Note: the PDK is modified. The flow below ran on ASAP7 with modified .lib files, in which the cells' delays, pin capacitances and power were randomly rescaled. The results are therefore not those of the original ASAP7. The other PDK files (.lef, .gds, wire RC) are unchanged.

==> config.mk <==
export PLATFORM = asap7
export DESIGN_NAME = muldiv_unit
export DESIGN_NICKNAME = d
export VERILOG_FILES = /design/src/rtl/muldiv_unit_pkg.sv /design/src/rtl/muldiv_step.sv /design/src/rtl/muldiv_unit.sv
export SDC_FILE = /design/constraint.sdc
export NUM_CORES = 1
export LEC_CHECK = 0
export ABC_AREA = 1
export BUFFER_PORTS_ARGS = -buffer_cell BUFx2_ASAP7_75t_R
export CAP_MARGIN = 15
export CORE_ASPECT_RATIO = 0.75
export CORE_MARGIN = 1
export CORE_UTILIZATION = 49
export CORNER = TC
export CTS_BUF_LIST = BUFx4_ASAP7_75t_R BUFx8_ASAP7_75t_R BUFx16f_ASAP7_75t_R
export DETAILED_ROUTE_END_ITERATION = 10
export GPL_TIMING_DRIVEN = 0
export PLACE_DENSITY = 0.7
export RECOVER_POWER = 50
export SLEW_MARGIN = 20
export SYNTH_ARGS = -nofsm -noshare
export SYNTH_HDL_FRONTEND = slang
export SYNTH_SLANG_ARGS = --single-unit
export TC_NLDM_LIB_FILES = /design/modified/asap7sc7p5t_AO_RVT_TT_nldm_211120.lib /design/modified/asap7sc7p5t_INVBUF_RVT_TT_nldm_220122.lib /design/modified/asap7sc7p5t_OA_RVT_TT_nldm_211120.lib /design/modified/asap7sc7p5t_SIMPLE_RVT_TT_nldm_211120.lib /design/modified/asap7sc7p5t_SEQ_RVT_TT_nldm_220123.lib
export TNS_END_PERCENT = 10
==> constraint.sdc <==
# times in ps, capacitances in fF
create_clock -name clk -period 470 [get_ports clk]
set_input_delay 117.5 -clock clk [delete_from_list [all_inputs] [get_ports clk]]
set_output_delay 117.5 -clock clk [all_outputs]
set_load 1 [all_outputs]
==> src/rtl/muldiv_unit_pkg.sv <==
// Shared types for the iterative multiply/divide unit.
// Latency: n/a (types, constants and helpers only).
// Backpressure: n/a.
package muldiv_unit_pkg;

  localparam int kMULDIV_W = 32;

  typedef enum logic [1:0] {
    OP_MUL   = 2'b00,  // low half of product
    OP_MULHU = 2'b01,  // high half of product
    OP_DIVU  = 2'b10,  // quotient
    OP_REMU  = 2'b11   // remainder
  } muldiv_op_e;

  typedef enum logic [1:0] {
    IDLE = 2'd0,
    RUN  = 2'd1,
    DONE = 2'd2
  } muldiv_state_e;

  function automatic logic op_is_div(input muldiv_op_e op);
    return (op == OP_DIVU) || (op == OP_REMU);
  endfunction

endpackage

==> src/rtl/muldiv_step.sv <==
// One radix-2 iteration: shift-add multiply or restoring divide.
// Latency: purely combinational.
// Backpressure: none; the caller decides when to register the result.
// Ports: op selects mul/div path; p is the 2W product register, r the W+1
// remainder, q the quotient, b the multiplier/divisor; *_nxt are the
// post-iteration values (the unused path passes through unchanged).
module muldiv_step
  import muldiv_unit_pkg::*;
#(
  parameter int WIDTH = kMULDIV_W
) (
  input  muldiv_op_e         op,
  input  logic [2*WIDTH-1:0] p,
  input  logic [WIDTH:0]     r,
  input  logic [WIDTH-1:0]   q,
  input  logic [WIDTH-1:0]   b,
  output logic [2*WIDTH-1:0] p_nxt,
  output logic [WIDTH:0]     r_nxt,
  output logic [WIDTH-1:0]   q_nxt
);

  logic [WIDTH:0]   mul_sum;  // carry out lands in the top bit
  logic [WIDTH+1:0] rq_sh;    // remainder shifted left, next dividend bit in
  logic             sub_ok;   // trial subtraction would stay non-negative

  assign mul_sum = {1'b0, p[2*WIDTH-1:WIDTH]} + (p[0] ? {1'b0, b} : '0);
  assign rq_sh   = {r, q[WIDTH-1]};
  assign sub_ok  = (rq_sh >= {2'b00, b});

  always_comb begin
    p_nxt = p;
    r_nxt = r;
    q_nxt = q;
    if (op_is_div(op)) begin
      // Remainder stays below b between iterations, so W+1 bits are enough
      // once the (possible) subtraction is done.
      r_nxt = sub_ok ? (WIDTH+1)'(rq_sh - {2'b00, b}) : rq_sh[WIDTH:0];
      q_nxt = {q[WIDTH-2:0], sub_ok};
    end else begin
      p_nxt = {mul_sum, p[WIDTH-1:1]};
    end
  end

endmodule

==> src/rtl/muldiv_unit.sv <==
// Iterative unsigned MUL/MULHU/DIVU/REMU for the execute stage.
// Latency: WIDTH+1 cycles from start to the one-cycle valid; 1 cycle for divide by zero.
// Backpressure: stall holds FD/DX while busy; flush aborts without a result.
// Ports: clk/n_reset (async active-low), flush_i, start_i, op_i, rs_val_i (A),
// rd_val_i (B) in; stall_o (combinational from start/flush), valid_o and
// result_o (zero unless valid) out.
module muldiv_unit
  import muldiv_unit_pkg::*;
#(
  parameter int WIDTH = kMULDIV_W
) (
  input  logic             clk,
  input  logic             n_reset,
  input  logic             flush_i,
  input  logic             start_i,
  input  logic [1:0]       op_i,
  input  logic [WIDTH-1:0] rs_val_i,
  input  logic [WIDTH-1:0] rd_val_i,
  output logic             stall_o,
  output logic             valid_o,
  output logic [WIDTH-1:0] result_o
);

  localparam int CW = $clog2(WIDTH + 1);
  localparam logic [CW-1:0] CNT_LOAD = CW'(WIDTH);

  muldiv_state_e      state;
  logic [CW-1:0]      cnt;
  muldiv_op_e         op_q;
  logic [WIDTH-1:0]   b_q;
  logic [2*WIDTH-1:0] p_q;
  logic [WIDTH:0]     r_q;
  logic [WIDTH-1:0]   q_q;
  logic [WIDTH-1:0]   res_q;

  logic [2*WIDTH-1:0] p_nxt;
  logic [WIDTH:0]     r_nxt;
  logic [WIDTH-1:0]   q_nxt;

  muldiv_op_e op_in;
  assign op_in = muldiv_op_e'(op_i);

  muldiv_step #(.WIDTH(WIDTH)) u_step (
    .op    (op_q),
    .p     (p_q),
    .r     (r_q),
    .q     (q_q),
    .b     (b_q),
    .p_nxt (p_nxt),
    .r_nxt (r_nxt),
    .q_nxt (q_nxt)
  );

  function automatic logic [WIDTH-1:0] sel_result(
    input muldiv_op_e         op,
    input logic [2*WIDTH-1:0] p,
    input logic [WIDTH-1:0]   r,
    input logic [WIDTH-1:0]   q
  );
    case (op)
      OP_MUL:   return p[WIDTH-1:0];
      OP_MULHU: return p[2*WIDTH-1:WIDTH];
      OP_DIVU:  return q;
      default:  return r;
    endcase
  endfunction

  // The result is captured on the transition into DONE so the outputs only
  // ever come from registers, never from the operand inputs.
  always_ff @(posedge clk or negedge n_reset) begin
    if (!n_reset) begin
      state <= IDLE;
      cnt   <= '0;
      op_q  <= OP_MUL;
      b_q   <= '0;
      p_q   <= '0;
      r_q   <= '0;
      q_q   <= '0;
      res_q <= '0;
    end else if (flush_i) begin
      state <= IDLE;
      cnt   <= '0;
    end else begin
      case (state)
        IDLE: begin
          if (start_i) begin
            op_q <= op_in;
            b_q  <= rd_val_i;
            p_q  <= {{WIDTH{1'b0}}, rs_val_i};
            r_q  <= '0;
            q_q  <= rs_val_i;
            if (op_is_div(op_in) && (rd_val_i == '0)) begin
              // Divide by zero skips iteration entirely.
              res_q <= (op_in == OP_DIVU) ? '1 : rs_val_i;
              state <= DONE;
            end else begin
              cnt   <= CNT_LOAD;
              state <= RUN;
            end
          end
        end
        RUN: begin
          p_q <= p_nxt;
          r_q <= r_nxt;
          q_q <= q_nxt;
          cnt <= cnt - CW'(1);
          if (cnt == CW'(1)) begin
            res_q <= sel_result(op_q, p_nxt, r_nxt[WIDTH-1:0], q_nxt);
            state <= DONE;
          end
        end
        DONE: begin
          // DX advances at this edge; the instruction still on start_i is
          // the one just completed.
          state <= IDLE;
        end
        default: state <= IDLE;
      endcase
    end
  end

  assign valid_o  = (state == DONE) & ~flush_i;
  assign result_o = valid_o ? res_q : '0;
  // Gated by reset so the pipeline never sees a stall while held in reset.
  assign stall_o  = n_reset & ~flush_i &
                    (((state == IDLE) & start_i) | (state == RUN));

endmodule

==> asap7_excerpts/config.mk <==
# From asap7/config.mk (excerpt)
# A value set with ?= is a default, which the design's own settings replace.
export DONT_USE_CELLS          = *x1p*_ASAP7* *xp*_ASAP7*
export DONT_USE_CELLS          += SDF* ICG*
export PLACE_DENSITY ?= 0.60
export MIN_ROUTING_LAYER       ?= M2
export MIN_CLK_ROUTING_LAYER   ?= M4
export MAX_ROUTING_LAYER       ?= M7
==> asap7_excerpts/tech.lef <==
# From asap7/lef/asap7_tech_1x_201209.lef (excerpt)
LAYER M1
  TYPE ROUTING ;
  DIRECTION VERTICAL ;
  PITCH 0.036 ;
  WIDTH 0.018 ;
END M1
LAYER M2
  TYPE ROUTING ;
  DIRECTION HORIZONTAL ;
  WIDTH 0.018 ;
  PITCH 0.045 0.036 ;
END M2
LAYER M3
  TYPE ROUTING ;
  DIRECTION VERTICAL ;
  PITCH 0.036 ;
  WIDTH 0.018 ;
END M3
LAYER M4
  TYPE ROUTING ;
  DIRECTION HORIZONTAL ;
  PITCH 0.048 ;
  WIDTH 0.024 ;
END M4
LAYER M5
  TYPE ROUTING ;
  DIRECTION VERTICAL ;
  PITCH 0.048 ;
  WIDTH 0.024 ;
END M5
LAYER M6
  TYPE ROUTING ;
  DIRECTION HORIZONTAL ;
  PITCH 0.064 ;
  WIDTH 0.032 ;
END M6
LAYER M7
  TYPE ROUTING ;
  DIRECTION VERTICAL ;
  PITCH 0.064 ;
  WIDTH 0.032 ;
  TYPE ROUTING ;
  DIRECTION VERTICAL ;
END M7
# From asap7/lef/asap7sc7p5t_28_R_1x_220121a.lef (excerpt)
SITE asap7sc7p5t
  CLASS CORE ;
  SIZE 0.054 BY 0.270 ;
END asap7sc7p5t
==> asap7_excerpts/setRC.tcl <==
# From asap7/setRC.tcl (excerpt)
# kohm/um and fF/um, for estimates until the routed wires are extracted.
set_layer_rc -layer M2 -resistance 4.62311E-02 -capacitance 1.84542E-01
set_layer_rc -layer M3 -resistance 3.63251E-02 -capacitance 1.53955E-01
set_layer_rc -layer M4 -resistance 2.03083E-02 -capacitance 1.89434E-01
set_layer_rc -layer M5 -resistance 1.93005E-02 -capacitance 1.71593E-01
set_layer_rc -layer M6 -resistance 1.18619E-02 -capacitance 1.76146E-01
set_layer_rc -layer M7 -resistance 1.25311E-02 -capacitance 1.47030E-01
set_wire_rc -signal -resistance 3.23151E-02 -capacitance 1.73323E-01
set_wire_rc -clock -resistance 5.13971E-02 -capacitance 1.44549E-01
==> asap7_excerpts/modified/cells.lib <==
/* modified .lib: these are not the original PDK's values */
/* An excerpt, not the whole library; the values are the modified ones that the flow read. It holds,
   for a selection of cell families, the type with the most instances after synthesis of the first
   run. Some cells of the worst setup path after synthesis of the first run are included. Delay
   tables are given for some arcs of that path, cut to the rows and columns near its slews and
   loads. Of an arc's conditions, only those that set its delay on the path are kept. Further tables
   are examples, with their first few index points only. All files have the units and conditions of
   the first. Other cells, attributes and tables are omitted. */
/* /design/modified/asap7sc7p5t_AO_RVT_TT_nldm_211120.lib (modified) */
library (asap7sc7p5t_AO_RVT_TT_nldm_211120) {
  delay_model : table_lookup;
  capacitive_load_unit (1,ff);
  leakage_power_unit : "1pW";
  time_unit : "1ps";
  voltage_unit : "1V";
  nom_voltage : 0.7;
  lu_table_template (delay_template_7x7_x1) {
    variable_1 : input_net_transition;
    variable_2 : total_output_net_capacitance;
  }
  power_lut_template (power_template_7x7_x1) {
    variable_1 : input_transition_time;
    variable_2 : total_output_net_capacitance;
  }
  cell (AOI21x1_ASAP7_75t_R) {
    area : 0.11664;
    leakage_power () {
      value : 222.178;
    }
    pin (Y) {
      direction : output;
      function : "(!A1 * !B) + (!A2 * !B)";
      internal_power () {
        related_pin : "B";
        when : "(!A1 * !A2)";
        rise_power (power_template_7x7_x1) {
          index_1 ("5, 10");
          index_2 ("0.36, 0.72, 1.44");
          values ( \
            "0.18517, 0.188051, 0.191567", \
            "0.180976, 0.184559, 0.187801" \
          );
        }
      }
    }
    pin (A1) {
      direction : input;
      capacitance : 0.801014;
      rise_capacitance : 0.791158;
      fall_capacitance : 0.801014;
    }
    pin (A2) {
      direction : input;
      capacitance : 0.693568;
      rise_capacitance : 0.693568;
      fall_capacitance : 0.692975;
    }
    pin (B) {
      direction : input;
      capacitance : 0.816746;
      rise_capacitance : 0.816746;
      fall_capacitance : 0.815328;
    }
  }
  cell (AOI22x1_ASAP7_75t_R) {
    area : 0.1458;
    pin (Y) {
      direction : output;
      function : "(!A1 * !B1) + (!A1 * !B2) + (!A2 * !B1) + (!A2 * !B2)";
      timing () {
        related_pin : "A1";
        timing_sense : negative_unate;
        timing_type : combinational;
        when : "(A2 * !B1 * B2)";
        cell_fall (delay_template_7x7_x1) {
          index_1 ("10, 20");
          index_2 ("0.72, 1.44");
          values ( \
            "11.1034, 13.7595", \
            "13.2723, 16.3284" \
          );
        }
      }
    }
    pin (A1) {
      direction : input;
      capacitance : 0.7713;
      rise_capacitance : 0.7713;
      fall_capacitance : 0.758657;
    }
    pin (A2) {
      direction : input;
      capacitance : 0.867938;
      rise_capacitance : 0.867895;
      fall_capacitance : 0.867938;
    }
    pin (B1) {
      direction : input;
      capacitance : 0.703768;
      rise_capacitance : 0.703768;
      fall_capacitance : 0.703089;
    }
    pin (B2) {
      direction : input;
      capacitance : 0.807372;
      rise_capacitance : 0.797285;
      fall_capacitance : 0.807372;
    }
  }
}
/* /design/modified/asap7sc7p5t_INVBUF_RVT_TT_nldm_220122.lib (modified) */
library (asap7sc7p5t_INVBUF_RVT_TT_nldm_211120) {
  lu_table_template (delay_template_7x7_x1) {
    variable_1 : input_net_transition;
    variable_2 : total_output_net_capacitance;
  }
  cell (BUFx2_ASAP7_75t_R) {
    area : 0.0729;
    leakage_power () {
      value : 139.155;
    }
    pin (Y) {
      direction : output;
      function : "A";
      timing () {
        related_pin : "A";
        timing_sense : positive_unate;
        timing_type : combinational;
        cell_rise (delay_template_7x7_x1) {
          index_1 ("5, 10, 20");
          index_2 ("1.44, 2.88, 5.76");
          values ( \
            "28.6223, 34.2261, 44.3243", \
            "31.6268, 37.1129, 47.3961", \
            "37.0869, 42.6101, 52.6636" \
          );
        }
      }
    }
    pin (A) {
      direction : input;
      capacitance : 0.507565;
      rise_capacitance : 0.507565;
      fall_capacitance : 0.507518;
    }
  }
  cell (INVx1_ASAP7_75t_R) {
    area : 0.04374;
    leakage_power () {
      value : 59.3442;
    }
    pin (Y) {
      direction : output;
      function : "!A";
    }
    pin (A) {
      direction : input;
      capacitance : 0.421551;
      rise_capacitance : 0.421551;
      fall_capacitance : 0.42136;
    }
  }
  cell (INVx2_ASAP7_75t_R) {
    area : 0.05832;
    pin (Y) {
      direction : output;
      function : "!A";
      timing () {
        related_pin : "A";
        timing_sense : negative_unate;
        timing_type : combinational;
        cell_rise (delay_template_7x7_x1) {
          index_1 ("10, 20, 40, 80");
          index_2 ("1.44, 2.88");
          values ( \
            "13.0814, 17.6761", \
            "17.4917, 23.4143", \
            "23.4929, 31.7319", \
            "31.6393, 43.0433" \
          );
        }
      }
    }
    pin (A) {
      direction : input;
      capacitance : 0.811111;
      rise_capacitance : 0.811111;
      fall_capacitance : 0.810295;
    }
  }
}
/* /design/modified/asap7sc7p5t_OA_RVT_TT_nldm_211120.lib (modified) */
library (asap7sc7p5t_OA_RVT_TT_nldm_211120) {
  lu_table_template (delay_template_7x7_x1) {
    variable_1 : input_net_transition;
    variable_2 : total_output_net_capacitance;
  }
  cell (OA21x2_ASAP7_75t_R) {
    area : 0.10206;
    leakage_power () {
      value : 346.753;
    }
    pin (Y) {
      direction : output;
      function : "(A1 * B) + (A2 * B)";
      timing () {
        related_pin : "A1";
        timing_sense : positive_unate;
        timing_type : combinational;
        cell_rise (delay_template_7x7_x1) {
          index_1 ("5, 10");
          index_2 ("1.44, 2.88");
          values ( \
            "40.387, 47.4484", \
            "43.2991, 50.3556" \
          );
        }
      }
    }
    pin (A1) {
      direction : input;
      capacitance : 0.477028;
      rise_capacitance : 0.470545;
      fall_capacitance : 0.477028;
    }
    pin (A2) {
      direction : input;
      capacitance : 0.503006;
      rise_capacitance : 0.502175;
      fall_capacitance : 0.503006;
    }
    pin (B) {
      direction : input;
      capacitance : 0.492482;
      rise_capacitance : 0.492482;
      fall_capacitance : 0.485995;
    }
  }
}
/* /design/modified/asap7sc7p5t_SIMPLE_RVT_TT_nldm_211120.lib (modified) */
library (asap7sc7p5t_SIMPLE_RVT_TT_nldm_211120) {
  lu_table_template (delay_template_7x7_x1) {
    variable_1 : input_net_transition;
    variable_2 : total_output_net_capacitance;
  }
  power_lut_template (power_template_7x7_x1) {
    variable_1 : input_transition_time;
    variable_2 : total_output_net_capacitance;
  }
  cell (AND2x2_ASAP7_75t_R) {
    area : 0.08748;
    leakage_power () {
      value : 202.211;
    }
    pin (Y) {
      direction : output;
      function : "(A * B)";
      timing () {
        related_pin : "B";
        timing_sense : positive_unate;
        timing_type : combinational;
        cell_rise (delay_template_7x7_x1) {
          index_1 ("20, 40");
          index_2 ("1.44, 2.88");
          values ( \
            "35.6533, 40.95", \
            "43.1947, 48.6208" \
          );
        }
      }
    }
    pin (A) {
      direction : input;
      capacitance : 0.333495;
      rise_capacitance : 0.333495;
      fall_capacitance : 0.324371;
    }
    pin (B) {
      direction : input;
      capacitance : 0.363162;
      rise_capacitance : 0.362957;
      fall_capacitance : 0.363162;
    }
  }
  cell (FAx1_ASAP7_75t_R) {
    area : 0.20412;
    leakage_power () {
      value : 356.478;
    }
    pin (CON) {
      direction : output;
      function : "(!A * !B) + (!A * !CI) + (!B * !CI)";
      timing () {
        related_pin : "CI";
        timing_sense : negative_unate;
        timing_type : combinational;
        when : "(A * !B)";
        cell_fall (delay_template_7x7_x1) {
          index_1 ("5, 10, 20");
          index_2 ("0.72, 1.44");
          values ( \
            "18.3513, 23.9079", \
            "20.5153, 26.0881", \
            "24.5509, 30.1588" \
          );
        }
      }
    }
    pin (SN) {
      direction : output;
      function : "(A * B * !CI) + (A * !B * CI) + (!A * B * CI) + (!A * !B * !CI)";
    }
    pin (A) {
      direction : input;
      capacitance : 1.2606;
      rise_capacitance : 1.25807;
      fall_capacitance : 1.2606;
    }
    pin (B) {
      direction : input;
      capacitance : 1.37773;
      rise_capacitance : 1.37714;
      fall_capacitance : 1.37773;
    }
    pin (CI) {
      direction : input;
      capacitance : 1.03118;
      rise_capacitance : 1.02969;
      fall_capacitance : 1.03118;
    }
  }
  cell (NAND2x1_ASAP7_75t_R) {
    area : 0.08748;
    leakage_power () {
      value : 100.359;
    }
    pin (Y) {
      direction : output;
      function : "(!A) + (!B)";
      timing () {
        related_pin : "B";
        timing_sense : negative_unate;
        timing_type : combinational;
        cell_rise (delay_template_7x7_x1) {
          index_1 ("20, 40");
          index_2 ("0.72, 1.44, 2.88, 5.76");
          values ( \
            "17.3009, 21.8139, 29.4469, 44.3955", \
            "23.1087, 29.266, 38.8521, 54.3611" \
          );
        }
      }
    }
    pin (A) {
      direction : input;
      capacitance : 1.00008;
      rise_capacitance : 1.00008;
      fall_capacitance : 0.963511;
    }
    pin (B) {
      direction : input;
      capacitance : 1.00023;
      rise_capacitance : 0.998731;
      fall_capacitance : 1.00023;
    }
  }
  cell (NOR2x1_ASAP7_75t_R) {
    area : 0.08748;
    leakage_power () {
      value : 163.305;
    }
    pin (Y) {
      direction : output;
      function : "(!A * !B)";
      timing () {
        related_pin : "B";
        timing_sense : negative_unate;
        timing_type : combinational;
        cell_fall (delay_template_7x7_x1) {
          index_1 ("10, 20, 40");
          index_2 ("0.72, 1.44, 2.88");
          values ( \
            "9.60454, 12.2342, 17.4315", \
            "12.383, 15.7241, 21.059", \
            "16.195, 20.7489, 27.7766" \
          );
        }
      }
      internal_power () {
        related_pin : "B";
        rise_power (power_template_7x7_x1) {
          index_1 ("5, 10, 20");
          index_2 ("0.72, 1.44");
          values ( \
            "0.244047, 0.24883", \
            "0.23631, 0.243669", \
            "0.230997, 0.234919" \
          );
        }
      }
    }
    pin (A) {
      direction : input;
      capacitance : 0.75102;
      rise_capacitance : 0.722807;
      fall_capacitance : 0.75102;
    }
    pin (B) {
      direction : input;
      capacitance : 0.762885;
      rise_capacitance : 0.762885;
      fall_capacitance : 0.761033;
    }
  }
  cell (OR3x1_ASAP7_75t_R) {
    area : 0.08748;
    leakage_power () {
      value : 132.374;
    }
    pin (Y) {
      direction : output;
      function : "(A) + (B) + (C)";
      timing () {
        related_pin : "A";
        timing_sense : positive_unate;
        timing_type : combinational;
        cell_rise (delay_template_7x7_x1) {
          index_1 ("5, 10, 20");
          index_2 ("0.72, 1.44, 2.88");
          values ( \
            "22.0858, 27.1659, 36.82", \
            "24.8675, 29.9379, 39.6073", \
            "29.64, 34.7227, 44.4027" \
          );
        }
      }
    }
    pin (A) {
      direction : input;
      capacitance : 0.573764;
      rise_capacitance : 0.573764;
      fall_capacitance : 0.57173;
    }
    pin (B) {
      direction : input;
      capacitance : 0.53647;
      rise_capacitance : 0.525491;
      fall_capacitance : 0.53647;
    }
    pin (C) {
      direction : input;
      capacitance : 0.536748;
      rise_capacitance : 0.524744;
      fall_capacitance : 0.536748;
    }
  }
  cell (TIEHIx1_ASAP7_75t_R) {
    area : 0.04374;
    leakage_power () {
      value : 1.02589;
    }
    pin (H) {
      direction : output;
      function : "1";
    }
  }
  cell (XOR2x2_ASAP7_75t_R) {
    area : 0.16038;
    leakage_power () {
      value : 335.013;
    }
    pin (Y) {
      direction : output;
      function : "(A * !B) + (!A * B)";
      timing () {
        related_pin : "A";
        timing_sense : negative_unate;
        timing_type : combinational;
        when : "B";
        cell_rise (delay_template_7x7_x1) {
          index_1 ("10, 20, 40");
          index_2 ("1.44, 2.88");
          values ( \
            "34.4741, 38.3551", \
            "37.7952, 41.6348", \
            "43.0802, 46.9581" \
          );
        }
      }
    }
    pin (A) {
      direction : input;
      capacitance : 0.626169;
      rise_capacitance : 0.57062;
      fall_capacitance : 0.626169;
    }
    pin (B) {
      direction : input;
      capacitance : 0.660981;
      rise_capacitance : 0.660981;
      fall_capacitance : 0.655749;
    }
  }
}
/* /design/modified/asap7sc7p5t_SEQ_RVT_TT_nldm_220123.lib (modified) */
library (asap7sc7p5t_SEQ_RVT_TT_nldm_220123) {
  lu_table_template (delay_template_7x7) {
    variable_1 : input_net_transition;
    variable_2 : total_output_net_capacitance;
  }
  power_lut_template (passive_power_template_7x1) {
    variable_1 : input_transition_time;
  }
  cell (DFFASRHQNx1_ASAP7_75t_R) {
    area : 0.37908;
    leakage_power () {
      value : 473.23;
    }
    pin (QN) {
      direction : output;
      function : "IQN";
      timing () {
        related_pin : "CLK";
        timing_sense : non_unate;
        timing_type : rising_edge;
        cell_fall (delay_template_7x7) {
          index_1 ("5, 10, 20");
          index_2 ("2.88, 5.76, 11.52");
          values ( \
            "69.2326, 83.0647, 105.328", \
            "71.0138, 84.8457, 107.114", \
            "74.4754, 88.3098, 110.58" \
          );
        }
      }
    }
    pin (CLK) {
      direction : input;
      capacitance : 0.370319;
      rise_capacitance : 0.370319;
      fall_capacitance : 0.368877;
      internal_power () {
        when : "(!D * !RESETN * !SETN * !QN)";
        rise_power (passive_power_template_7x1) {
          index_1 ("5, 10, 20");
          values ( \
            "0.18691, 0.184876, 0.18146" \
          );
        }
      }
    }
    pin (D) {
      direction : input;
      capacitance : 0.449343;
      rise_capacitance : 0.449343;
      fall_capacitance : 0.447004;
    }
    pin (RESETN) {
      direction : input;
      capacitance : 0.591832;
      rise_capacitance : 0.591832;
      fall_capacitance : 0.589859;
    }
    pin (SETN) {
      direction : input;
      capacitance : 0.86356;
      rise_capacitance : 0.861792;
      fall_capacitance : 0.86356;
    }
    ff (IQN,IQNN) {
      clear : "!SETN";
      clocked_on : "CLK";
      next_state : "!D";
      preset : "!RESETN";
    }
  }
}
(results with the modified .lib)
* Word-level counts from Yosys, hierarchy flattened
Index checks and enable logic that the tools add are counted.
** Word-level totals
- Flip-flop bits (word level) :: 203
- Input port bits :: 70
- Logic and storage cells :: 75
- Output and inout bits :: 34
** Cells by class
- Order comparisons :: 1
- Bitwise gates (word level) :: 6
- Reductions and logical operators :: 14
- Add/sub/neg operators :: 3
- Eq/ne operators :: 15
- Mux-type cells :: 27
** Operators by type and width (number)
- two-way mux 32 bit :: 8
- two-way mux 64 bit :: 2
- case mux 32 bit (2 select lines) :: 2
- case mux 64 bit (2 select lines) :: 1
- two-way mux 33 bit :: 3
- case mux 32 bit (3 select lines) :: 1
- case mux 33 bit (2 select lines) :: 1
- greater-or-equal comparator 34 x 32 -> 1 bit :: 1
- adder 32 x 33 -> 33 bit :: 1
- subtractor 33 x 32 -> 33 bit :: 1
- zero test 32 bit :: 1
- two-way mux 6 bit :: 3
- case mux 6 bit (2 select lines) :: 1
- == test 2 bit (second input constant) :: 5
- != test 3 bit (second input constant) :: 3
- AND reduction 3 bit :: 3
- two-way mux 2 bit :: 4
- == test 6 x 1 -> 1 bit (second input constant) :: 1
- != test 2 bit (second input constant) :: 3
- subtractor 6 x 1 -> 6 bit (second input constant) :: 1
- AND reduction 5 bit :: 1
- bitwise AND 1 bit :: 4
- == test 2 x 1 -> 1 bit (second input constant) :: 2
- zero test 2 bit :: 2
- 10 further kinds :: 11

* Logic depth before layout (Yosys ltp)
Gate-level depths: netlist of the first run.
- Depth in word-level cells :: 7
- Mapped depth :: 22
- Gate-level depth less buffers :: 20

* Hierarchy
Synthesis of the first run repeated with hierarchy kept, for this count alone.
** Second synthesis, totals
- Cell total of the unflattened synthesis :: 2890
- Area, all modules :: 320.541 sq um
** Modules (own cells, without submodules)
- muldiv_unit :: cells an instance 1379, sequential area each 76.953 sq um, instances 1, area an instance 179.378 sq um
- muldiv_step :: cells an instance 1511, sequential area each 0.000 sq um, instances 1, area an instance 141.164 sq um

* Worst setup path before layout of the first run
No wires, ideal clock.
- Path kind :: register to register
- Start :: register b_q[0]
- End :: register r_q[26]
- Slack :: -29.1 ps
- Cell stages (with the launch flop) :: 19
- Library setup time :: 26.4 ps
- Data arrival time :: 472.7 ps
- Clock period less this slack :: 499.1 ps
- Path buffers :: 0
- Required time :: 443.6 ps
- Cell sequence :: DFFASRHQNx1 -> INVx1 -> AND2x2 -> FAx1 -> INVx1 -> NOR3x1 -> NAND2x1 -> AOI21x1 -> NOR2x1 -> NOR2x1 -> INVx1 -> NAND2x1 -> XOR2x2 -> NOR2x1 -> NOR2x1 -> NOR2x1 -> INVx1 -> AOI22x1 -> INVx2
** On the way
- Longest elaborated chain between the ends :: 4
- Elaborated cells between the ends (all ways) :: 5
- Classes of those cells :: 1 x add/sub; 1 x order compare; 3 x mux
** RTL lines
- from (decl) :: line muldiv_unit.sv:30 : logic [WIDTH-1:0] b_q;
- from (signal assigned) :: line muldiv_unit.sv:88 : b_q <= rd_val_i;
- subtractor 33 x 32 -> 33 bit / greater-or-equal comparator 34 x 32 -> 1 bit (equally long branches) :: line muldiv_step.sv:37, muldiv_step.sv:28
- two-way mux 33 bit (*) :: line muldiv_step.sv:37 : r_nxt = sub_ok ? (WIDTH+1)'(rq_sh - {2'b00, b}) : rq_sh[WIDTH:0];
- two-way mux 33 bit (*) :: line muldiv_step.sv:34 : if (op_is_div(op)) begin
- case mux 33 bit (2 select lines) (*) :: line muldiv_unit.sv:84 : case (state)
- to (signal assigned) :: line muldiv_unit.sv:104 : r_q <= r_nxt;
- to (decl) :: line muldiv_unit.sv:32 : logic [WIDTH:0] r_q;
Every way passes the cells marked *; elsewhere a longest branch is shown, timed or not. The select of a mux whose other input is x is not followed.
A chain may end at the register's enable or synchronous reset.

* Worst setup path after layout of the first run
- Start :: register p_q[0]
- End :: register res_q[23]
** On the way
- Longest elaborated chain between the ends :: 6
** RTL lines
- from (decl) :: line muldiv_unit.sv:31 : logic [2*WIDTH-1:0] p_q;
- from (signal assigned) :: line muldiv_unit.sv:89 : p_q <= {{WIDTH{1'b0}}, rs_val_i};
- from (signal assigned) :: line muldiv_unit.sv:103 : p_q <= p_nxt;
- two-way mux 32 bit :: line muldiv_step.sv:26 : assign mul_sum = {1'b0, p[2*WIDTH-1:WIDTH]} + (p[0] ? {1'b0, b} : '0);
- adder 32 x 33 -> 33 bit :: line muldiv_step.sv:26
- two-way mux 64 bit :: line muldiv_step.sv:34
- case mux 32 bit (3 select lines) :: line muldiv_unit.sv:60 : case (op)
- two-way mux 32 bit :: line muldiv_unit.sv:107 : if (cnt == CW'(1)) begin
- case mux 32 bit (2 select lines) :: line muldiv_unit.sv:84
- to (signal assigned) :: line muldiv_unit.sv:94 : res_q <= (op_in == OP_DIVU) ? '1 : rs_val_i;
- to (signal assigned) :: line muldiv_unit.sv:108 : res_q <= sel_result(op_q, p_nxt, r_nxt[WIDTH-1:0], q_nxt);
- to (decl) :: line muldiv_unit.sv:34 : logic [WIDTH-1:0] res_q;
No other way between the ends. The select of a mux whose other input is x is not followed.

* Cells and area after synthesis of the first run, for the excerpt's cell types
** Cells by type
- NOR2x1 :: number 689, area 60.274 sq um
- INVx1 :: number 429, area 18.764 sq um
- AOI21x1 :: number 291, area 33.942 sq um
- DFFASRHQNx1 :: number 203, area 76.953 sq um
- BUFx2 :: number 180, area 13.122 sq um
- NAND2x1 :: number 113, area 9.885 sq um
- XOR2x2 :: number 87, area 13.953 sq um
- AOI22x1 :: number 85, area 12.393 sq um
- INVx2 :: number 79, area 4.607 sq um
- AND2x2 :: number 57, area 4.986 sq um
- OA21x2 :: number 31, area 3.164 sq um
- OR3x1 :: number 28, area 2.449 sq um
- FAx1 :: number 1, area 0.204 sq um
- TIEHIx1 :: number 1, area 0.044 sq um
- other types (29) :: number 419, area 49.834 sq um
- all cells :: number 2693, area 304.576 sq um

* Slew, load and delay along the worst setup path after synthesis of the first run
No wires, ideal clock.
** Launch
- Path kind :: register to register
- Launch clock arrival :: 0.0 ps
** Arcs
- DFFASRHQNx1 :: arc CLK->QN, edge in and out rise->fall, input transition 0.0 ps, load capacitance 3.46 fF, arc delay 70.2 ps, output arrival 70.2 ps
- INVx1 :: arc A->Y, edge in and out fall->rise, input transition 43.1 ps, load capacitance 1.13 fF, arc delay 30.1 ps, output arrival 100.4 ps
- AND2x2 :: arc B->Y, edge in and out rise->rise, input transition 34.1 ps, load capacitance 1.03 fF, arc delay 39.4 ps, output arrival 139.8 ps
- FAx1 :: arc CI->CON, edge in and out rise->fall, input transition 15.9 ps, load capacitance 1.38 fF, arc delay 28.1 ps, output arrival 167.9 ps
- INVx1 :: arc A->Y, edge in and out fall->rise, input transition 48.3 ps, load capacitance 1.54 fF, arc delay 36.1 ps, output arrival 203.9 ps
- NOR3x1 :: arc C->Y, edge in and out rise->fall, input transition 41.4 ps, load capacitance 2.16 fF, arc delay 30.9 ps, output arrival 234.8 ps
- NAND2x1 :: arc B->Y, edge in and out fall->rise, input transition 32.5 ps, load capacitance 1.79 fF, arc delay 28.6 ps, output arrival 263.4 ps
- AOI21x1 :: arc A1->Y, edge in and out rise->fall, input transition 34.8 ps, load capacitance 1.52 fF, arc delay 22.6 ps, output arrival 286.0 ps
- NOR2x1 :: arc B->Y, edge in and out fall->rise, input transition 25.6 ps, load capacitance 1.76 fF, arc delay 19.6 ps, output arrival 305.6 ps
- NOR2x1 :: arc B->Y, edge in and out rise->fall, input transition 24.9 ps, load capacitance 0.42 fF, arc delay 11.8 ps, output arrival 317.4 ps
- INVx1 :: arc A->Y, edge in and out fall->rise, input transition 12.3 ps, load capacitance 1.79 fF, arc delay 21.9 ps, output arrival 339.3 ps
- NAND2x1 :: arc A->Y, edge in and out rise->fall, input transition 29.9 ps, load capacitance 0.63 fF, arc delay 15.0 ps, output arrival 354.3 ps
- XOR2x2 :: arc A->Y, edge in and out fall->rise, input transition 16.0 ps, load capacitance 0.76 fF, arc delay 34.7 ps, output arrival 389.0 ps
- NOR2x1 :: arc B->Y, edge in and out rise->fall, input transition 10.1 ps, load capacitance 0.76 fF, arc delay 9.8 ps, output arrival 398.8 ps
- NOR2x1 :: arc B->Y, edge in and out fall->rise, input transition 17.1 ps, load capacitance 1.46 fF, arc delay 15.9 ps, output arrival 414.6 ps
- NOR2x1 :: arc B->Y, edge in and out rise->fall, input transition 20.1 ps, load capacitance 0.42 fF, arc delay 11.0 ps, output arrival 425.7 ps
- INVx1 :: arc A->Y, edge in and out fall->rise, input transition 17.5 ps, load capacitance 0.77 fF, arc delay 17.5 ps, output arrival 443.2 ps
- AOI22x1 :: arc A1->Y, edge in and out rise->fall, input transition 19.4 ps, load capacitance 0.81 fF, arc delay 13.5 ps, output arrival 456.7 ps
- INVx2 :: arc A->Y, edge in and out fall->rise, input transition 31.7 ps, load capacitance 0.45 fF, arc delay 16.0 ps, output arrival 472.7 ps
** End of the path
- Data arrival time :: 472.7 ps
- Required time :: 443.6 ps
- Slack :: -29.1 ps

(results with the modified .lib)
==> impl_metrics.json, run 1 <==
{
  "power.switching_mw": 2.57,
  "fp.dieH_um": 23.6,
  "hold_slack_ps": 20.8,
  "wirelength_mm": 8.66,
  "intPower_mw": 2.53,
  "gr-total-overflow": 0,
  "core_um2": 613,
  "final_critical_path_setup_slack_ps": -88.7,
  "setup_violations": 183,
  "yosysWarnings": 1,
  "start_util": 0.497,
  "p_leak_nw": 404,
  "swShare": 0.505,
  "critPathKind": "register to register",
  "crit_chain": "BUFx12f, BUFx12f, NOR2x1, XOR2x2, AOI21x1, NOR2x1, NOR2x1, INVx2, AOI21x1, NOR2x1, INVx3, AOI21x1, NOR2x1, AOI21x1, INVx2, AOI21x1, NOR2x1, INVx2, AOI21x1",
  "grt_max_degree": 60,
  "grt_setup_unrepaired": "true",
  "synth-main-ff-cell": "DFFASRHQNx1",
  "cts_tree": "done",
  "first_global_vias": 21100,
  "fmax_mhz": 1790,
  "status": "finished with violations",
  "vias": 24100,
  "p_comb_frac": 0.769,
  "rows": 79,
  "grt_pass1_wl_mm": 12.5,
  "synth.avg_cell_area_um2": 0.113,
  "finalHoldViolCount": 0,
  "syn_to_final_growth_pct": 12.5,
  "cts_buffer_depth": 3,
  "finalCoreUtilization": 0.559,
  "violations": "max-slew violations, negative setup slack",
  "synthArstFlopShare": 1.00,
  "min_period_ps": 559,
  "synth_cell_type_count": 43,
  "cp_max_fo": 11,
  "htreeDepth": 1,
  "grt_util_all_layers": 0.140,
  "cp-start-kind": "register",
  "wire_per_inst_um": 2.66,
  "die_w_um": 30.8,
  "synthCells": 2693,
  "relSlewSlack": -0.205,
  "dp_hpwl_mm": 6.99,
  "seqPwrFrac": 0.149,
  "cp_slowest_cell": "DFFASRHQNx1",
  "cts_root_buf": "BUFx8",
  "portBuffers": 103,
  "worstMarginPinSlew_ps": 386,
  "ys_seq_area_frac": 0.253,
  "cp.arrival_ps": 685,
  "netlist_area_um2": 305,
  "vdd_drop_max_v": 0.00505,
  "dieArea_um2": 726,
  "endpoint_kind": "register",
  "ant_nets": 0,
  "drc": 0,
  "finalCritPeriodShare": 1.19,
  "drtIter0Drc": 423,
  "gp_congestion": 0.669,
  "max_cap_violations": 0,
  "pre_cts_ws_ps": -223,
  "io_pins": 104,
  "diodes": 0,
  "vias_per_cell": 7.42,
  "cp.required_ps": 597,
  "drive_gt1_frac": 0.279,
  "pwr-share-clk": 0.082,
  "skew_ps": 13.9,
  "final_max_slew_viol_count": 60,
  "drt_first_pass_iters": 6,
  "numCtsBuffers": 14,
  "hold_path_class": "input pin to asynchronous set/reset pin",
  "slowest_delay_ps": 72,
  "clock_latency_ps": 151,
  "cts.sinks": 203,
  "path_clk_slew_ps": 26,
  "synth_seq_cells": 203,
  "p_per_area_nw_per_um2": 14900,
  "fin_nets": 3115
}
## layout by cell type (no fill, tap or decap), types with 10 or more instances in the layout
| master | n |
|---|---|
| NAND2x2 | 22 |
| AOI22x1 | 85 |
| INVx1 | 343 |
| OR3x1 | 28 |
| NAND2x1 | 108 |
| OA211x2 | 11 |
| NOR2x1 | 677 |
| INVx3 | 12 |
| AO22x1 | 14 |
| AO21x1 | 137 |
| OA21x2 | 31 |
| XNOR2x2 | 18 |
| TIEHIx1 | 203 |
| AO32x1 | 16 |
| XOR2x2 | 87 |
| BUFx12f | 14 |
| NOR3x1 | 35 |
| AOI21x1 | 291 |
| BUFx16f | 13 |
| BUFx2 | 232 |
| AND3x1 | 25 |
| DFFASRHQNx1 | 203 |
| INVx2 | 157 |
| AND2x2 | 56 |
| NOR2x2 | 64 |
| OAI21x1 | 15 |
| BUFx3 | 56 |
| BUFx6f | 32 |
| BUFx4f | 10 |
## layout make-up
type	count	area (um^2)
Clock buffer	18	5.04
Fill cell	3343	270
Tie cell	203	8.88
Buffer	211	19.6
Multi-Input combinational cell	1760	187
Tap cell	198	5.77
Timing Repair Buffer	136	12.4
Clock inverter	6	1.20
Inverter	515	25.5
Sequential cell	203	77.0
## worst max-delay path, delay by kind of cell, from the launching register on
family / cells / cell delay, ps
compound gates: 6 / 113
simple gates: 6 / 131
buf+inv: 6 / 175
flops: 1 / 72
xor+xnor: 1 / 35
## cells in the mapped netlist, types with 2 or more instances
cell type    number  share of area
AND5x1            4         0.0015
OAI21x1          15         0.0057
NAND2x1         113          0.032
INVx1           429          0.062
AND3x1           26         0.0075
NOR3x1           36          0.019
BUFx12f           5         0.0043
OA22x2            8         0.0038
AOI21x1         291           0.11
AO32x1           16         0.0061
AND2x2           57          0.016
BUFx6f            7         0.0034
OR3x1            28         0.0080
AOI22x1          85          0.041
AO22x1           14         0.0060
AO21x1          138          0.040
DFFASRHQNx1     203           0.25
XNOR2x2          18         0.0095
AO221x1           2        0.00096
NAND3x1           8         0.0042
AND4x1            3         0.0010
BUFx3            15         0.0043
INVx3             5         0.0012
BUFx4f            6         0.0023
NOR2x1          689           0.20
XOR2x2           87          0.046
NAND2x2          17         0.0081
OR2x2             3        0.00086
OA21x2           31          0.010
BUFx2           180          0.043
INVx2            79          0.015
AND2x4            3         0.0014
NOR2x2           52          0.025
OA211x2          11         0.0042
## flip-flops by register name, indices dropped and copies added, names as in the netlist
name   flops
r_q       33
op_q       2
state      2
res_q     32
cnt        6
p_q       64
q_q       32
b_q       32
## path summary, 6_finish.rpt
path                                            from                    end  slack (ps)  cells past startpoint
max in group asynchronous                    n_reset    b_q[15]$_DFFE_PN0P_         296                      2
worst max register to register    p_q[0]$_DFFE_PN0P_  res_q[23]$_DFFE_PN0P_         -89                     19
worst max-delay path              p_q[0]$_DFFE_PN0P_  res_q[23]$_DFFE_PN0P_         -89                     19
worst min register to register  res_q[1]$_DFFE_PN0P_   res_q[1]$_DFFE_PN0P_          63                      1
min in group clk                         rd_val_i[8]     b_q[8]$_DFFE_PN0P_          30                      3
worst min-delay path                         n_reset     q_q[3]$_DFFE_PN0P_          21                      2
## routing by layer
| layer | up-vias | routed length [um] | track usage | share of wire |
|---|---|---|---|---|
| M3 | 2003 | 3910 | 0.267 | 0.45 |
| M7 | - | 0 | 0 | 0 |
| M4 | 209 | 1440 | 0.0510 | 0.17 |
| M5 | 16 | 192 | 0.0182 | 0.022 |
| M2 | 13200 | 3090 | 0.345 | 0.36 |
| M6 | 0 | 31 | 0.00434 | 0.0036 |
| M1 | 8739 | - | - | - |
## power groups by stage
stage                     combinational, mW  clock [mW]  sequential [mW]
after floorplan                        3.08           0            0.725
after global placement                 3.64           0            0.767
after detailed placement               3.67           0            0.768
after CTS                              3.83       0.418            0.757
after global routing                   4.07       0.436            0.774
final                                  3.92       0.417            0.761
## kinds of logic after synthesis
logic type / count (synthesis) / synth area share
AOI/OAI and AO/OA: 613 / 0.230
DFF: 203 / 0.253
other: 1 / 0.000144
xor gates and xnor gates: 105 / 0.0553
buffers and inverters: 729 / 0.136
and+or+nand+nor: 1040 / 0.324
adders and majority gates: 2 / 0.00110
## through the flow
step	TNS [ps]	area, um^2	power [mW]	std cells
floorplan	-58.8	314	3.81	2895
global placement	-57486	327	4.40	3196
CTS	-7556	340	5.00	3241
global route	-10704	343	5.28	3250
finish	-8060	343	5.10	3250
detailed placement	-17373	328	4.44	3199
## repair_timing
item,CTS,global route
cloned,6,4
endpoints found under the setup margin,201,191
pin swaps,24,13
setup buffers,14,6
hold endpoints to repair,44,0
hold buffers,1,0
Power figures use the tool's default switching activity.
==> inputs of run 2 (changes only) <==
==> constraint.sdc (replaced) <==
# times in ps, capacitances in fF
create_clock -name clk -period 470 [get_ports clk]
set_input_delay 70.5 -clock clk [delete_from_list [all_inputs] [get_ports clk]]
set_output_delay 70.5 -clock clk [all_outputs]
set_load 1 [all_outputs]
(results with the modified .lib)
==> run 2 against run 1 <==
  * The flow still finishes with violations (max-slew violations, negative setup slack)
  * Via count increased by 1.2%
  * Sequential share of layout area decreased by 0.35 points
  * Critical path depth unchanged
  * Register-to-register slack got worse by 7 ps
  * Global-route usage increased by 0.14 points
  * Die area unchanged
  * Core utilization increased by 0.89 points
  * Critical endpoint unchanged
  * Largest cell class unchanged
  * Largest power group unchanged
  * Highest routed layer is now M5
==> impl_metrics.json, run 2 (synthesis gave the netlist of run 1 again) <==
{
  "vdd_drop_max_v": 0.00557,
  "crit_cells": 19,
  "setup_violations": 154,
  "power_mw": 5.16,
  "finalCritPeriodShare": 1.20,
  "drc": 0,
  "wirelength_mm": 8.70,
  "regMostFlops": "p_q",
  "portBuffers": 103,
  "gr-total-overflow": 0,
  "violations": "max-slew violations, negative setup slack",
  "drtIter0Drc": 440,
  "grt_util_all_layers": 0.141,
  "vias": 24400,
  "diodes": 0,
  "fmax_mhz": 1770,
  "wire_per_inst_um": 2.61,
  "grt_pass1_wl_mm": 12.6,
  "cp_slowest_cell": "DFFASRHQNx1",
  "io_pins": 104,
  "relSlewSlack": -0.232,
  "cts.sinks": 203,
  "die_w_um": 30.8,
  "cts_tree": "done",
  "cp.required_ps": 597,
  "endpoint_kind": "register",
  "finalCoreUtilization": 0.568,
  "numCtsBuffers": 14,
  "dieArea_um2": 726,
  "final_common_cell": "NOR2x1",
  "final_max_slew_viol_count": 60,
  "finalHoldViolCount": 0,
  "gp_congestion": 0.674,
  "hold_slack_ps": 13.3,
  "crit_chain": "BUFx12f, BUFx12f, NOR2x2, XOR2x2, AOI21x1, NOR2x1, NOR2x1, INVx2, AOI21x1, NOR2x1, INVx3, AOI21x1, NOR2x1, AOI21x1, INVx2, AOI21x1, NOR2x1, INVx2, AOI21x1",
  "path_delay_family": "buffers and inverters",
  "cp.arrival_ps": 692,
  "largest_reg_flops": 64,
  "fin_nets": 3201,
  "clock_latency_ps": 151,
  "skew_ps": 12.6,
  "crit_top_cell": "AOI21x1",
  "syn_to_final_growth_pct": 14.3,
  "max_cap_violations": 0,
  "cts_root_buf": "BUFx8",
  "final_critical_path_setup_slack_ps": -95.9,
  "drt_first_pass_iters": 7,
  "ant_nets": 0,
  "rows": 79,
  "core_um2": 613,
  "r2r_cells": 19,
  "p_per_area_nw_per_um2": 14800,
  "p_leak_nw": 408,
  "holdPathStages": 4,
  "first_global_vias": 21500,
  "path_clk_slew_ps": 26,
  "drive_gt1_frac": 0.305,
  "path_buf_inv": 6,
  "fill_cells": 3361,
  "fp.dieH_um": 23.6,
  "dp_hpwl_mm": 6.99,
  "hold_path_class": "input pin to register",
  "final_cell_mix": "NOR2x1 (673), INVx1 (332), BUFx2 (315)",
  "grt_setup_unrepaired": "true",
  "min_period_ps": 566,
  "htreeDepth": 1,
  "cp_max_fo": 7,
  "cp-start-kind": "register",
  "vias_per_cell": 7.32,
  "status": "finished with violations",
  "cts_buffer_depth": 3,
  "critPathKind": "register to register",
  "start_util": 0.497,
  "grt_max_degree": 60,
  "reg.largest.list": "p_q x64, r_q x33",
  "slowest_delay_ps": 84,
  "worstMarginPinSlew_ps": 394
}
==> run 2: area by class of cell <==
| type | count | area (um^2) | area share |
|---|---|---|---|
| Sequential cell | 203 | 77.0 | 0.221 |
| Multi-Input combinational cell | 1760 | 188 | 0.539 |
| Inverter | 515 | 25.8 | 0.0740 |
| Timing Repair Buffer | 223 | 18.4 | 0.0528 |
| Clock inverter | 8 | 1.21 | 0.00348 |
| Buffer | 210 | 18.8 | 0.0541 |
| Tie cell | 203 | 8.88 | 0.0255 |
| Clock buffer | 16 | 4.55 | 0.0131 |
| Tap cell | 198 | 5.77 | 0.0166 |
==> run 2: what timing repair did <==
| action | 4_1_cts | 5_1_grt |
|---|---|---|
| endpoints found under the hold margin | 96 | 0 |
| setup buffers | 27 | 30 |
| cloned | 9 | 1 |
| hold buffers | 50 | 0 |
| setup endpoints to repair | 200 | 185 |
| pin swaps | 30 | 51 |
==> run 2: stage by stage <==
stage	cell area (um^2)	std cells	setup TNS (ps)	worst slack, ps
detailed placement	329	3199	-9960	-135
floorplan	314	2895	-56.2	-5.69
finish	348	3336	-6115	-95.9
global route	348	3336	-8669	-111
global placement	327	3196	-40430	-809
CTS	345	3307	-5763	-88.7
==> run 2: worst paths after layout <==
kind                       slack (ps)                  from               endpoint
max                               -96    p_q[0]$_DFFE_PN0P_  res_q[23]$_DFFE_PN0P_
min                                13           rd_val_i[6]     b_q[6]$_DFFE_PN0P_
max reg2reg                       -96    p_q[0]$_DFFE_PN0P_  res_q[23]$_DFFE_PN0P_
min reg2reg                        62  res_q[1]$_DFFE_PN0P_   res_q[1]$_DFFE_PN0P_
max in group asynchronous         257               n_reset    r_q[10]$_DFFE_PN0P_
min in group asynchronous          34               n_reset    p_q[38]$_DFFE_PN0P_
==> run 2: report_power, final <==
part | internal, mW | switching [mW] | total (mW)
Sequential | 0.557 | 0.206 | 0.762
Clock | 0.216 | 0.184 | 0.400
Combinational | 1.79 | 2.21 | 3.99
==> run 2: routing by layer <==
layer / up-vias / GRT usage / routed length [um]
M3: 1903 / 0.276 / 4040
M2: 13400 / 0.347 / 3100
M6: 0 / 0 / 0
M7: - / 0 / 0
M4: 168 / 0.0492 / 1390
M1: 8910 / - / -
M5: 0 / 0.0152 / 164
==> run 2: worst reg2reg max path, stage delays in order (launching register included) <==
cell	delay, ps
DFFASRHQNx1	84
BUFx12f	55
BUFx12f	52
NOR2x2	17
XOR2x2	33
AOI21x1	21
NOR2x1	20
NOR2x1	20
INVx2	20
AOI21x1	33
NOR2x1	22
INVx3	22
AOI21x1	15
NOR2x1	20
AOI21x1	17
INVx2	19
AOI21x1	14
NOR2x1	28
INVx2	18
AOI21x1	16
==> inputs of run 3 (changes only) <==
- CTS_BUF_LIST: BUFx4_ASAP7_75t_R BUFx8_ASAP7_75t_R BUFx16f_ASAP7_75t_R -> BUFx2_ASAP7_75t_R BUFx4_ASAP7_75t_R BUFx8_ASAP7_75t_R
- GPL_ROUTABILITY_DRIVEN: default -> 0
(results with the modified .lib)
==> run 3 against run 2 <==
  * The flow still finishes with violations (max-slew violations, negative setup slack)
  * Register-to-register slack lost 3 ps
  * Via count decreased by 0.37%
  * Global-route usage about the same
  * Routed wire length rose by 0.18%
  * Flip-flop and latch count is the same
  * Clock skew fell by 3.5 ps
  * Die area stayed put
  * Non-clock buffer count fell by 20
  * Core utilization down 0.26 points
  * Setup slack lost 3.5 ps
==> impl_metrics.json, run 3 (synthesis gave the netlist of run 1 again) <==
{
  "cts.sinks": 203,
  "wire_per_inst_um": 2.61,
  "grt_pass1_wl_mm": 12.7,
  "min_period_ps": 569,
  "cts_buffer_depth": 3,
  "status": "finished with violations",
  "critPathKind": "register to register",
  "reg.largest.list": "p_q x64, r_q x33",
  "diodes": 0,
  "setup_violations": 149,
  "p_leak_nw": 406,
  "final_max_slew_viol_count": 60,
  "cp_max_fo": 7,
  "cts_root_buf": "BUFx8",
  "first_global_vias": 21600,
  "clock_latency_ps": 154,
  "fp.dieH_um": 23.6,
  "rows": 79,
  "cts_tree": "done",
  "slowest_delay_ps": 84,
  "fin_nets": 3192,
  "portBuffers": 103,
  "vias": 24300,
  "hold_path_class": "input pin to register",
  "vdd_drop_max_v": 0.00565,
  "endpoint_kind": "register",
  "dp.cells": 3199,
  "final_area_um2": 347,
  "p_per_area_nw_per_um2": 14700,
  "instances_no_fill": 3336,
  "core_um2": 613,
  "finalCritPeriodShare": 1.21,
  "wl_m3_mm": 4.00,
  "wirelength_mm": 8.72,
  "final_common_cell": "NOR2x1",
  "ant_nets": 0,
  "crit_top_cell": "AOI21x1",
  "dp_hpwl_mm": 6.99,
  "gr-total-overflow": 0,
  "drtIter0Drc": 452,
  "dieArea_um2": 726,
  "path_delay_family": "buffers and inverters",
  "syn_to_final_growth_pct": 13.8,
  "finalHoldViolCount": 0,
  "final_critical_path_setup_slack_ps": -99.4,
  "grt_util_all_layers": 0.141,
  "fmax_mhz": 1760,
  "crit_chain": "BUFx12f, BUFx12f, NOR2x2, XOR2x2, AOI21x1, NOR2x1, NOR2x1, INVx2, AOI21x1, NOR2x1, INVx3, AOI21x1, NOR2x1, AOI21x1, INVx2, AOI21x1, NOR2x1, INVx2, AOI21x1",
  "htreeDepth": 1,
  "skew_ps": 9.07,
  "cp.required_ps": 600,
  "cp-start-kind": "register",
  "start_util": 0.497,
  "grt_max_degree": 60,
  "placed_cell_area_um2": 329,
  "worstMarginPinSlew_ps": 386,
  "regMostFlops": "p_q",
  "die_w_um": 30.8,
  "drc": 0,
  "hold_slack_ps": 9.15,
  "max_cap_violations": 0,
  "largest_reg_flops": 64,
  "fill_cells": 3378,
  "drive_gt1_frac": 0.295,
  "cp_slowest_cell": "DFFASRHQNx1",
  "relSlewSlack": -0.207,
  "grt_setup_unrepaired": "true",
  "drt_first_pass_iters": 4,
  "m4_length_mm": 1.44,
  "vias_per_cell": 7.29,
  "cp.arrival_ps": 699,
  "io_pins": 104,
  "numCtsBuffers": 25,
  "power_mw": 5.08,
  "wl_m2_mm": 3.09,
  "path_clk_slew_ps": 26,
  "path_buf_inv": 6,
  "final_cell_mix": "NOR2x1 (674), INVx1 (359), BUFx2 (300)",
  "violations": "max-slew violations, negative setup slack"
}
[run 3: cell types whose count changed in the layout (fill, tap and decap cells not counted), moves of 3 or more]
cell | before | now
INVx2 | 157 | 139
BUFx6f | 29 | 22
BUFx12f | 9 | 12
BUFx16f | 12 | 0
BUFx8 | 5 | 31
BUFx2 | 315 | 300
INVx1 | 332 | 359
INVx4 | 8 | 5
[run 3: through the flow]
step           setup TNS (ps)  setup slack, ps  utilization
2_1_floorplan           -56.2            -5.69            -
3_3_place_gp           -40430             -809        0.534
3_5_place_dp            -9960             -135        0.536
4_1_cts                 -5709            -89.8        0.563
5_1_grt                 -9041             -113        0.566
6_report                -6514            -99.4        0.566
[run 3: routing by layer]
metal	global-route usage	share of wire
M4	0.0542	0.17
M2	0.346	0.35
M7	0	0.00034
M5	0.0173	0.020
M3	0.274	0.46
M6	0	0.00046
[run 3: worst paths after layout]
check | end | cells past startpoint | startpoint | slack [ps]
min | p_q[25]$_DFFE_PN0P_ | 5 | rs_val_i[25] | 9
max in group asynchronous | r_q[13]$_DFFE_PN0P_ | 3 | n_reset | 267
min reg2reg | res_q[1]$_DFFE_PN0P_ | 1 | res_q[1]$_DFFE_PN0P_ | 63
max | res_q[23]$_DFFE_PN0P_ | 19 | p_q[0]$_DFFE_PN0P_ | -99
max reg2reg | res_q[23]$_DFFE_PN0P_ | 19 | p_q[0]$_DFFE_PN0P_ | -99
min in group asynchronous | p_q[38]$_DFFE_PN0P_ | 3 | n_reset | 26
[run 3: layout make-up]
cell class / instances / area (um^2) / area share
Inverter: 515 / 25.4 / 0.0734
Timing Repair Buffer: 207 / 17.3 / 0.0500
Clock buffer: 30 / 5.25 / 0.0151
Multi-Input combinational cell: 1760 / 188 / 0.541
Clock inverter: 14 / 0.889 / 0.00257
Sequential cell: 203 / 77.0 / 0.222
Tie cell: 203 / 8.88 / 0.0256
Buffer: 206 / 18.4 / 0.0531
Tap cell: 198 / 5.77 / 0.0167
[run 3: report_power, final]
part	internal, mW	switching [mW]	leakage, nW	total (mW)
clock	0.227	0.179	8.28	0.406
combinational	1.73	2.17	343	3.90
sequential	0.557	0.217	54.4	0.774
[run 3: worst register-to-register path, stage by stage, from the launching register on]
cell and delay [ps]:
DFFASRHQNx1 84, BUFx12f 55, BUFx12f 49, NOR2x2 17
XOR2x2 33, AOI21x1 21, NOR2x1 21, NOR2x1 20
INVx2 20, AOI21x1 33, NOR2x1 22, INVx3 23
AOI21x1 16, NOR2x1 20, AOI21x1 16, INVx2 18
AOI21x1 14, NOR2x1 28, INVx2 17, AOI21x1 17
[run 3: timing repair]
item	in CTS	in global routing
hold endpoints to repair	100	0
cloned	9	0
setup buffers	19	22
pin swaps	31	33
setup endpoints to repair	200	176
hold buffers	51	0
